==> config.mk <==
export PLATFORM = asap7
export DESIGN_NAME = arbiter_requester_flat
export DESIGN_NICKNAME = d
export VERILOG_FILES = /design/src/rtl/arbiter_requester_pkg.sv /design/src/rtl/arbiter_requester_if.sv /design/src/rtl/arbiter_requester_hold_counter.sv /design/src/rtl/arbiter_requester.sv /design/src/flat_wrapper.sv
export SDC_FILE = /design/constraint.sdc
export NUM_CORES = 1
export LEC_CHECK = 0
export ABC_AREA = 1
export BUFFER_PORTS_ARGS = -buffer_cell BUFx2_ASAP7_75t_R
export CORE_UTILIZATION = 35
export CORNER = TC
export CTS_BUF_LIST = BUFx2_ASAP7_75t_R BUFx4_ASAP7_75t_R BUFx8_ASAP7_75t_R
export DETAILED_ROUTE_END_ITERATION = 8
export GPL_TIMING_DRIVEN = 0
export SLEW_MARGIN = 40
export SYNTH_ARGS = -nofsm -noshare
export SYNTH_HDL_FRONTEND = slang
export SYNTH_SLANG_ARGS = --single-unit
export TNS_END_PERCENT = 30
==> constraint.sdc <==
# times in ps, capacitances in fF
create_clock -name CLK -period 510 [get_ports CLK]
set_clock_uncertainty 10 [all_clocks]
set_input_delay 102 -clock CLK [delete_from_list [all_inputs] [get_ports CLK]]
set_output_delay 102 -clock CLK [all_outputs]
set_load 2 [all_outputs]
==> src/rtl/arbiter_requester_pkg.sv <==
// Shared types and helpers for the arbiter requester front end.
package arb_pkg;

  localparam int unsigned ARB_N = 2;

  typedef enum logic {
    IDLE,
    TENURE
  } state_t;

  // True when exactly one bit of v is set.
  function automatic logic onehot_check(input logic [31:0] v);
    return (v != '0) && ((v & (v - 32'd1)) == '0);
  endfunction

endpackage

==> src/rtl/arbiter_requester_if.sv <==
// Client/arbiter signal bundle for arbiter_requester; master = clients+arbiter, slave = requester.
interface arbiter_requester_if
  import arb_pkg::*;
#(
  parameter int unsigned N = ARB_N
) ();

  logic [N-1:0] push;
  logic [N-1:0] busy;
  logic [N-1:0] req;
  logic [N-1:0] grant;
  logic [N-1:0] ack;
  logic [N-1:0] owner;
  logic         active;
  logic         err;
  logic         err_clr;

  modport master (
    output push, grant, err_clr,
    input  busy, req, ack, owner, active, err
  );

  modport slave (
    input  push, grant, err_clr,
    output busy, req, ack, owner, active, err
  );

endinterface

==> src/rtl/arbiter_requester_hold_counter.sv <==
// Tenure down counter: loads a start value and counts down, holding at zero.
module hold_counter #(
  parameter int unsigned CW = 8
) (
  input  logic          CLK,
  input  logic          ASYNCRESETN,
  input  logic          i_load,
  input  logic          i_dec,
  input  logic [CW-1:0] i_val,
  output logic [CW-1:0] o_value,
  output logic          o_zero
);

  logic [CW-1:0] r_cnt;

  always_ff @(posedge CLK or negedge ASYNCRESETN) begin
    if (!ASYNCRESETN) begin
      r_cnt <= '0;
    end else if (i_load) begin
      r_cnt <= i_val;
    end else if (i_dec && (r_cnt != '0)) begin
      r_cnt <= r_cnt - CW'(1);
    end
  end

  assign o_value = r_cnt;
  assign o_zero  = (r_cnt == '0);

endmodule

==> src/rtl/arbiter_requester.sv <==
// Requester front end: latches client pushes, drives the arbiter req vector,
// acks the granted client, holds a fixed tenure and flags grant protocol errors.
module arbiter_requester
  import arb_pkg::*;
#(
  parameter int unsigned N    = ARB_N,
  parameter int unsigned HOLD = 3,
  parameter int unsigned CW   = 8
) (
  input  logic                CLK,
  input  logic                ASYNCRESETN,
  arbiter_requester_if.slave  bus
);

  localparam logic [CW-1:0] LOAD = CW'(HOLD - 1);

  state_t        r_state;
  logic [N-1:0]  r_pending;
  logic [N-1:0]  r_ack;
  logic [N-1:0]  r_owner;
  logic          r_err;

  logic [N-1:0]  w_req;
  logic [N-1:0]  w_take;
  logic          w_valid;
  logic          w_err_set;
  logic          w_dec;
  logic          w_zero;
  logic [CW-1:0] w_cnt;

  // Any nonzero grant that is not a valid IDLE grant (including all TENURE grants) is an error.
  always_comb begin
    w_req     = (r_state == IDLE) ? r_pending : '0;
    w_valid   = (r_state == IDLE) && onehot_check(32'(bus.grant))
                && ((bus.grant & ~w_req) == '0);
    w_take    = w_valid ? bus.grant : '0;
    w_err_set = (bus.grant != '0) && !w_valid;
    w_dec     = (r_state == TENURE);
  end

  hold_counter #(.CW(CW)) u_hold (
    .CLK         (CLK),
    .ASYNCRESETN (ASYNCRESETN),
    .i_load      (w_valid),
    .i_dec       (w_dec),
    .i_val       (LOAD),
    .o_value     (w_cnt),
    .o_zero      (w_zero)
  );

  always_ff @(posedge CLK or negedge ASYNCRESETN) begin
    if (!ASYNCRESETN) begin
      r_state   <= IDLE;
      r_pending <= '0;
      r_ack     <= '0;
      r_owner   <= '0;
      r_err     <= 1'b0;
    end else begin
      // A push colliding with its own grant re-arms the pending bit.
      r_pending <= (r_pending & ~w_take) | bus.push;
      r_ack     <= w_take;
      if (w_err_set) begin
        r_err <= 1'b1;
      end else if (bus.err_clr) begin
        r_err <= 1'b0;
      end
      case (r_state)
        IDLE: begin
          if (w_valid) begin
            r_state <= TENURE;
            r_owner <= bus.grant;
          end
        end
        TENURE: begin
          if (w_zero) begin
            r_state <= IDLE;
            r_owner <= '0;
          end
        end
      endcase
    end
  end

  assign bus.req    = w_req;
  assign bus.busy   = r_pending;
  assign bus.ack    = r_ack;
  assign bus.owner  = r_owner;
  assign bus.active = (r_state == TENURE);
  assign bus.err    = r_err;

  a_cnt_range: assert property (@(posedge CLK) disable iff (!ASYNCRESETN) w_cnt <= LOAD);

endmodule

==> src/flat_wrapper.sv <==
// flat-port wrapper written by rule: the top's interface ports become plain ports
module arbiter_requester_flat import arb_pkg::*;
#(
  parameter int unsigned N    = ARB_N,
  parameter int unsigned HOLD = 3,
  parameter int unsigned CW   = 8
)
  (CLK, ASYNCRESETN, bus_push, bus_grant, bus_err_clr, bus_busy, bus_req, bus_ack, bus_owner, bus_active, bus_err);
  arbiter_requester_if #(.N(N)) bus_i ();
  input  logic CLK;
  input  logic ASYNCRESETN;
  input wire logic [$bits(bus_i.push)-1:0] bus_push;
  input wire logic [$bits(bus_i.grant)-1:0] bus_grant;
  input wire logic [$bits(bus_i.err_clr)-1:0] bus_err_clr;
  output wire logic [$bits(bus_i.busy)-1:0] bus_busy;
  output wire logic [$bits(bus_i.req)-1:0] bus_req;
  output wire logic [$bits(bus_i.ack)-1:0] bus_ack;
  output wire logic [$bits(bus_i.owner)-1:0] bus_owner;
  output wire logic [$bits(bus_i.active)-1:0] bus_active;
  output wire logic [$bits(bus_i.err)-1:0] bus_err;
  assign bus_i.push = bus_push;
  assign bus_i.grant = bus_grant;
  assign bus_i.err_clr = bus_err_clr;
  assign bus_busy = bus_i.busy;
  assign bus_req = bus_i.req;
  assign bus_ack = bus_i.ack;
  assign bus_owner = bus_i.owner;
  assign bus_active = bus_i.active;
  assign bus_err = bus_i.err;
  arbiter_requester #(.N(N), .HOLD(HOLD), .CW(CW)) u_core (.CLK(CLK), .ASYNCRESETN(ASYNCRESETN), .bus(bus_i));
endmodule
==> results_dict.tcl, run 1 <==
set metrics [dict create \
    drc 0 \
    drtIter0Drc 5 \
    std_cell_rows 22 \
    relSlewSlack_pct 77.52 \
    cp_slowest_cell "DFFASRHQNx1" \
    dp.cells 159 \
    routedWlPerCell_um 1.288 \
    core_area_um2 35.60 \
    synthCells 84 \
    syn_area_um2 12.87 \
    wl_m2_um 89 \
    hold_violations 0 \
    slowest_delay_ps 91 \
    post_cts.repair.setup_buffers 0 \
    grt_max_degree 17 \
    tightest_slew_ps 71.94 \
    path_clk_slew_ps 29 \
    startpoint_type "flop" \
    setup_violations 0 \
    dp_hpwl_um 161.1 \
    crit_required_ps 398 \
    final_cell_mix "19 x BUFx2, 16 x DFFASRHQNx1, 16 x TIEHIx1" \
    final.min_clock_period_ps 311.0 \
    top_layer_used "M5" \
    vias_per_cell 4.957 \
    clock_path_buffers 2 \
    report.final.slew_viol_count 0 \
    crit_chain "INVx6 -> NOR2x1 -> BUFx2" \
    io-pin-count 17 \
    gp_congestion 0.5071 \
    wl_m3_um 99 \
    yosysTopAreaCell "DFFASRHQNx1" \
    wl_um 210 \
    io_buffer_count 16 \
    dpl_worst_slack_ps 224.2 \
    cts_tree "done" \
    nets 127 \
    dr_total_vias 808 \
    drv_cap 0 \
    setup_ws_ps 199.0 \
    final_common_cell "BUFx2" \
    vdd_drop_max_mv 0.9241 \
    status "finished, final reports clean" \
    p_per_area_nw_per_um2 3417 \
    cts_resized 0 \
    initial_core_util_pct 36.16 \
    grt-ovfl-total 0 \
    n_antenna_cell 0 \
    synth_top_area_share_pct 47.11 \
    setup_tns_ps 0 \
    ant_nets 0 \
    end_kind "output port" \
    yosysWarnings 1 \
    grt.total_usage_pct 4.186 \
    worst_ep_arrival_time_ps 199 \
    cts-root-buf "BUFx2" \
    syn_to_final_growth_pct 27.18 \
    grt_pass1_vias 741 \
    synth_area_per_cell_um2 0.1533 \
    insertion_delay_ps 44 \
    die_y_um 8.064 \
    drt-pass1-iter-count 2 \
    critPathKind "flop to output port" \
    synth_area_leaders "DFFASRHQNx1 47%, OAI21x1 8.2%, NAND2x1 6.8%" \
    period_share_pct 60.98 \
    drive_gt1_share_pct 30.25 \
    fmax_mhz 3215 \
    nFillCells 203 \
    hold_path_class "flop to flop" \
    ys_seq_elements 16 \
    cts_sinks 16 \
    stdcell_count 163 \
    cts_buffers 3 \
    rsz0062_at_grt "false" \
    htree_num_levels 1 \
    cts_hold_buf 0 \
    ys_types 20 \
    grt_first_pass_wirelength_um 337 \
    seq_area_frac_synth_pct 47.11 \
    p_leak_nw 12.93 \
    dieArea_um2 65.03 \
    die_w_um 8.064 \
    critPathMaxFanout 7 \
    m4_length_um 14 \
]
==> per-stage QoR <==
step                utilization (%)  hold slack [ps]  total power, mW  instance area (um2)
finish                        45.99            45.68          0.05595                16.37
global route                  45.99            47.60          0.05728                16.37
CTS                           45.99            46.00          0.05617                16.37
detailed placement            44.88            47.31          0.03228                15.98
global placement              44.88            46.64          0.03224                15.98
floorplan                         -            44.82          0.02994                13.53
==> state kept, by name, indices dropped and copies added, names as in the netlist <==
signal / count
u_core.bus.ack: 2
u_core.bus.active: 1
u_core.bus.busy: 2
u_core.bus.err: 1
u_core.bus.owner: 2
u_core.u_hold.o_value: 8
==> report_power, final <==
| part | internal, mW | leakage (nW) | switching [mW] |
|---|---|---|---|
| Sequential | 0.0269 | 2.83 | 0.000274 |
| Clock | 0.0126 | 0.443 | 0.0120 |
| Combinational | 0.00131 | 9.66 | 0.00283 |
| Total | 0.0408 | 12.9 | 0.0151 |
==> kinds of logic after synthesis <==
logic type             share of synthesized area (%)
XOR/XNOR                                       6.229
AO/OA/AOI/OAI                                  19.14
flip-flops                                     47.11
buffers and inverters                          6.908
AND/OR/NAND/NOR                                20.27
other                                         0.3398
==> layout make-up <==
| cell class | count | area [um2] | area share (%) |
|---|---|---|---|
| repair buffers | 16 | 1.166 | 7.124 |
| well taps | 44 | 1.283 | 7.836 |
| clock buffers | 4 | 0.3937 | 2.404 |
| inverters | 17 | 0.8894 | 5.432 |
| multi-input cells | 50 | 5.876 | 35.89 |
| tie cells | 16 | 0.6998 | 4.274 |
| flip-flops and latches | 16 | 6.065 | 37.04 |
==> worst max-delay path, delay by kind of cell (launching register included) <==
family	cells	cell delay (ps)
buffers and inverters	2	49
DFF	1	91
and+or+nand+nor	1	13
==> cell usage after synthesis <==
cell type and number:
AOI211x1 1, NAND2x2 4, INVx1 15, OAI21x1 9, XOR2x2 2, NOR2x2 1, INVx6 2, AOI21x1 5
NOR3x1 1, AO21x2 3, NAND3x1 2, DFFASRHQNx1 16, OA211x2 1, OAI22x1 1, TIEHIx1 1, NAND2x1 10
NOR2x1 5, AO21x1 1, XNOR2x2 3, AND3x1 1
==> layer usage <==
layer	GRT usage, %	vias to the layer above
M4	1.951	9
M5	1.917	0
M2	8.578	453
M3	8.159	31
M7	0	-
M1	-	315
M6	0	0
==> path summary, 6_finish.rpt <==
| path | cells after the start | endpoint | startpoint | slack, ps |
|---|---|---|---|---|
| max | 3 | bus_req[1] | u_core.bus.active | 199 |
| min | 1 | u_core.bus.owner[0] | u_core.bus.owner[0] | 46 |
| max reg2reg | 7 | u_core.u_hold.o_value[6] | u_core.u_hold.o_value[0] | 230 |
| min reg2reg | 1 | u_core.bus.owner[0] | u_core.bus.owner[0] | 46 |
| max in group asynchronous | 1 | u_core.bus.busy[0] | ASYNCRESETN | 420 |
| min in group asynchronous | 1 | u_core.u_hold.o_value[3] | ASYNCRESETN | 48 |
Note: power is estimated with default switching activity, not from simulation.
==> run 2: changes to the inputs <==
Clock period 510 ps to 290 ps, I/O delays scaled along.
==> run 2 against run 1 <==
Net effect: clock power grew 76%; critical endpoint is now u_core.u_hold.o_value[6]; critical path depth grew 4; largest cell class unchanged; largest power group unchanged; combinational power grew 76%; sequential share of layout area shrank 0.39 points; global-route usage is the same; worst hold slack lost 41 ps; sequential power grew 76%; first-iteration DRC count is the same; highest routed layer unchanged; final area grew 1.1%; routed wire length is the same.
==> results_dict.tcl, run 2 (synthesized netlist as in run 1, its figures left out) <==
set metrics [dict create \
    cts_sinks 16 \
    routedWlPerCell_um 1.273 \
    worst_ep_arrival_time_ps 291 \
    period_share_pct 94.73 \
    drc 0 \
    die_y_um 8.064 \
    swShare_pct 27.01 \
    status "finished, final reports clean" \
    internal_power_mw 0.07183 \
    nets 129 \
    clock_path_buffers 2 \
    p_per_area_nw_per_um2 5948 \
    grt-ovfl-total 0 \
    fmax_mhz 3640 \
    finalPower_mw 0.09843 \
    hold_path_class "input pin to async pin" \
    ant_nets 0 \
    dp_hpwl_um 161.1 \
    final_cell_mix "19 x BUFx2, 16 x DFFASRHQNx1, 16 x TIEHIx1" \
    syn_to_final_growth_pct 28.54 \
    whs_ps 4.268 \
    io_buffer_count 16 \
    report.final.slew_viol_count 0 \
    path_clk_slew_ps 29 \
    tightest_slew_ps 71.94 \
    cts-root-buf "BUFx2" \
    drtIter0Drc 5 \
    wl_um 210 \
    m2_usage_pct 8.578 \
    critPathMaxFanout 5 \
    fin_util_pct 46.48 \
    die_w_um 8.064 \
    setup_tns_ps 0 \
    dp.cells 159 \
    drive_gt1_share_pct 31.40 \
    std_cell_rows 22 \
    grt_max_degree 17 \
    vdd_drop_max_mv 1.625 \
    grt_pass1_vias 741 \
    vias_per_cell 4.921 \
    drt-pass1-iter-count 3 \
    pwr-share-clk_pct 44.0 \
    cts_buffers 3 \
    io-pin-count 17 \
    use_m4_pct 1.951 \
    nFillCells 207 \
    n_antenna_cell 0 \
    critPathKind "flop to flop" \
    combPwrFrac_pct 7.4 \
    crit_required_ps 306 \
    drv_cap 0 \
    gr-max-usage-layer "M2" \
    hold_violations 0 \
    largest_reg_flops 8 \
    core_area_um2 35.60 \
    grt_first_pass_wirelength_um 337 \
    insertion_delay_ps 44 \
    p_seq_share_pct 48.6 \
    setup_violations 0 \
    final_common_cell "BUFx2" \
    htree_num_levels 1 \
    end_kind "flop" \
    cts_tree "done" \
    relSlewSlack_pct 77.52 \
    dieArea_um2 65.03 \
    cts_hold_buf 0 \
    final.min_clock_period_ps 274.7 \
    startpoint_type "flop" \
    rsz0062_at_grt "false" \
    grt.total_usage_pct 4.186 \
    dr_total_vias 812 \
    globalRoutem3Util_pct 8.159 \
    power.switching_mw 0.02659 \
    initial_core_util_pct 36.16 \
    p_leak_nw 13.34 \
    stdcell_count 165 \
    gp_congestion 0.5071 \
]
-- run 2: metal layers --
| metal | share of wire, % | routed length [um] | vias up |
|---|---|---|---|
| M7 | 0 | 0 | - |
| M6 | 0 | 0 | 0 |
| M5 | 2.4 | 5 | 0 |
| M4 | 6.7 | 14 | 8 |
| M3 | 48 | 101 | 32 |
| M2 | 42 | 89 | 453 |
| M1 | - | - | 319 |
-- run 2: cell type report --
class	instances	area [um2]	area share, %
Inverter	17	0.8894	5.374
Clock buffer	4	0.3937	2.379
Multi-Input combinational cell	50	5.876	35.51
Timing Repair Buffer	18	1.341	8.106
Sequential cell	16	6.065	36.65
Tap cell	44	1.283	7.753
Tie cell	16	0.6998	4.229
-- run 2: timing repair --
item | in CTS | in global routing
endpoints found under the setup margin | 0 | 2
resized for setup | 0 | 0
setup buffers | 0 | 2
endpoints found under the hold margin | 0 | 0
-- run 2: critical path: stages, from the launching register on --
cell and delay, ps:
DFFASRHQNx1 80, NAND2x1 32, NOR2x1 28, NAND2x1 25
NOR2x1 15, AOI21x1 33, NAND2x1 19, OAI21x1 11
-- run 2: worst paths after layout --
path / start / slack, ps / depth (start not counted) / endpoint
max: u_core.u_hold.o_value[2] / 15 / 7 / u_core.u_hold.o_value[6]
min: ASYNCRESETN / 4 / 1 / u_core.u_hold.o_value[3]
max reg2reg: u_core.u_hold.o_value[2] / 15 / 7 / u_core.u_hold.o_value[6]
min reg2reg: u_core.bus.owner[0] / 46 / 1 / u_core.bus.owner[0]
max in group asynchronous: ASYNCRESETN / 244 / 1 / u_core.bus.busy[0]
min in group CLK: bus_err_clr / 7 / 2 / u_core.bus.err
-- run 2: power groups by stage --
stage               clock, mW  combinational, mW  sequential (mW)
detailed placement          0            0.00734           0.0494
finish                 0.0433            0.00727           0.0478
CTS                    0.0436            0.00735           0.0479
global route           0.0451            0.00775           0.0479
floorplan                   0            0.00328           0.0494
global placement            0            0.00730           0.0494
-- run 2: stage by stage --
step                      instance area, um2  setup slack [ps]
after detailed placement               15.98             8.676
after global placement                 15.98             11.14
final                                  16.55             15.29
after floorplan                        13.53             25.89
after CTS                              16.37             7.894
after global routing                   16.55             2.530
==> run 3: changes to the inputs <==
Settings changed: BUFFER_PORTS_ARGS -buffer_cell BUFx2_ASAP7_75t_R to default, DONT_BUFFER_PORTS from default to 1.
==> run 3 against run 2 <==
Net effect: count of clock-buffer cells in the layout did not move; core utilization fell by 2.9 points; global-route usage fell by 0.20 points; worst hold slack got worse by 0.86 ps; combinational power fell by 29%; critical path type unchanged; critical endpoint unchanged.
==> results_dict.tcl, run 3 (synthesized netlist as in run 1, its figures left out) <==
set metrics [dict create \
    vdd_drop_max_mv 1.477 \
    grt_max_degree 17 \
    clock_path_buffers 2 \
    r2r_slack_ps 15 \
    dp_hpwl_um 157.2 \
    htree_num_levels 1 \
    p_leak_nw 11.83 \
    worst_path_most_repeated_cell "NAND2x1" \
    report.final.slew_viol_count 0 \
    whs_ps 3.408 \
    period_share_pct 94.82 \
    grt.total_usage_pct 3.984 \
    rsz0062_at_grt "false" \
    gp_congestion 0.5171 \
    setup_tns_ps 0 \
    cts_tree "done" \
    fmax_mhz 3637 \
    p_per_area_nw_per_um2 6132 \
    hold_path_class "input pin to flop" \
    tightest_slew_ps 73.18 \
    end_kind "flop" \
    dieArea_um2 65.03 \
    final_cell_mix "16 x DFFASRHQNx1, 16 x TIEHIx1, 15 x INVx1" \
    initial_core_util_pct 36.16 \
    die_y_um 8.064 \
    setup_violations 0 \
    critPathKind "flop to flop" \
    relSlewSlack_pct 77.13 \
    crit_chain "NAND2x1 -> NOR2x1 -> NAND2x1 -> NOR2x1 -> AOI21x1 -> NAND2x1 -> OAI21x1" \
    cts-root-buf "BUFx2" \
    drtIter0Drc 28 \
    grt_first_pass_wirelength_um 329 \
    cp-startpoint "u_core.u_hold.o_value[0]" \
    r2r-end "u_core.u_hold.o_value[6]" \
    path_clk_slew_ps 28 \
    crit_end "u_core.u_hold.o_value[6]" \
    nFillCells 200 \
    drt-pass1-iter-count 2 \
    syn_to_final_growth_pct 20.61 \
    status "finished, final reports clean" \
    grt_pass1_vias 779 \
    cts_buffers 3 \
    rr_worst_depth 7 \
    drive_gt1_share_pct 22.43 \
    std_cell_rows 22 \
    crit_required_ps 305 \
    ant_nets 0 \
    drc 0 \
    hold_violations 0 \
    core_area_um2 35.60 \
    insertion_delay_ps 43 \
    grt-ovfl-total 0 \
    slowest_delay_ps 76 \
    drv_cap 0 \
    n_antenna_cell 0 \
    worst_ep_arrival_time_ps 290 \
    final.min_clock_period_ps 275.0 \
    wl_um 193 \
    largest_reg_flops 8 \
    nets 115 \
    r2r_start "u_core.u_hold.o_value[0]" \
    cts_sinks 16 \
    io_buffer_count 0 \
    routedWlPerCell_um 1.278 \
    io-pin-count 17 \
    vias_per_cell 5.007 \
    dr_total_vias 756 \
    die_w_um 8.064 \
    critPathMaxFanout 5 \
    startpoint_type "flop" \
    cp_slowest_cell "DFFASRHQNx1" \
]
[run 3: cell count changes in the layout (fill, tap and decap cells not counted), sizes merged]
cell  delta
BUF     -14
[run 3: per-layer routing]
metal  routed length, um  up-vias  global-route usage, %
M4                    21        8                  2.706
M3                    95       30                  8.111
M1                     -      291                      -
M2                    72      427                  7.582
M6                     0        0                      0
M5                     4        0                  1.124
M7                     0        -                      0
[run 3: worst min path at each step]
stage | depth (start not counted) | to | start | slack [ps]
3_3_place_gp | 0 | u_core.u_hold.o_value[3] | ASYNCRESETN | 27
6_report | 1 | u_core.bus.busy[0] | bus_push[0] | 3
2_1_floorplan | 0 | u_core.bus.ack[0] | ASYNCRESETN | 27
3_5_place_dp | 0 | u_core.u_hold.o_value[2] | ASYNCRESETN | 27
4_1_cts | 1 | u_core.bus.busy[0] | bus_push[0] | 3
5_1_grt | 1 | u_core.bus.busy[0] | bus_push[0] | 0.4
[run 3: timing repair]
action	CTS	global route
setup endpoints to repair	0	2
resized for setup	0	0
endpoints found under the hold margin	17	0
hold buffers	2	0
setup buffers	0	2
[run 3: area by class of cell]
type	instances	area (um2)	share of cell area [%]
tie cells	16	0.6998	4.507
flip-flops and latches	16	6.065	39.06
multi-input cells	50	5.876	37.84
clock buffers	4	0.3937	2.535
well taps	44	1.283	8.263
repair buffers	4	0.3208	2.066
inverters	17	0.8894	5.728
[run 3: critical path: cells and delay by family (launching register included)]
family | cells | cell delay [ps]
AO/OA/AOI/OAI | 2 | 43
flip-flops | 1 | 76
AND/OR/NAND/NOR | 5 | 126
[run 3: stage by stage]
step | worst slack, ps | std cells | power (mW) | util, % | instance area (um2)
after CTS | 8.482 | 149 | 0.09600 | 43.12 | 15.35
after detailed placement | 7.881 | 143 | 0.05289 | 41.61 | 14.81
after floorplan | 25.89 | 99 | 0.05265 | - | 13.53
after global routing | 3.211 | 151 | 0.09830 | 43.61 | 15.53
after global placement | 10.95 | 143 | 0.05283 | 41.61 | 14.81
final | 15.03 | 151 | 0.09522 | 43.61 | 15.53
[run 3: power breakdown]
group / total (mW) / internal [mW] / switching [mW] / leakage (nW)
logic: 0.00516 / 0.00111 / 0.00404 / 8.55
clock network: 0.0422 / 0.0222 / 0.0200 / 0.443
registers: 0.0479 / 0.0474 / 0.000498 / 2.83
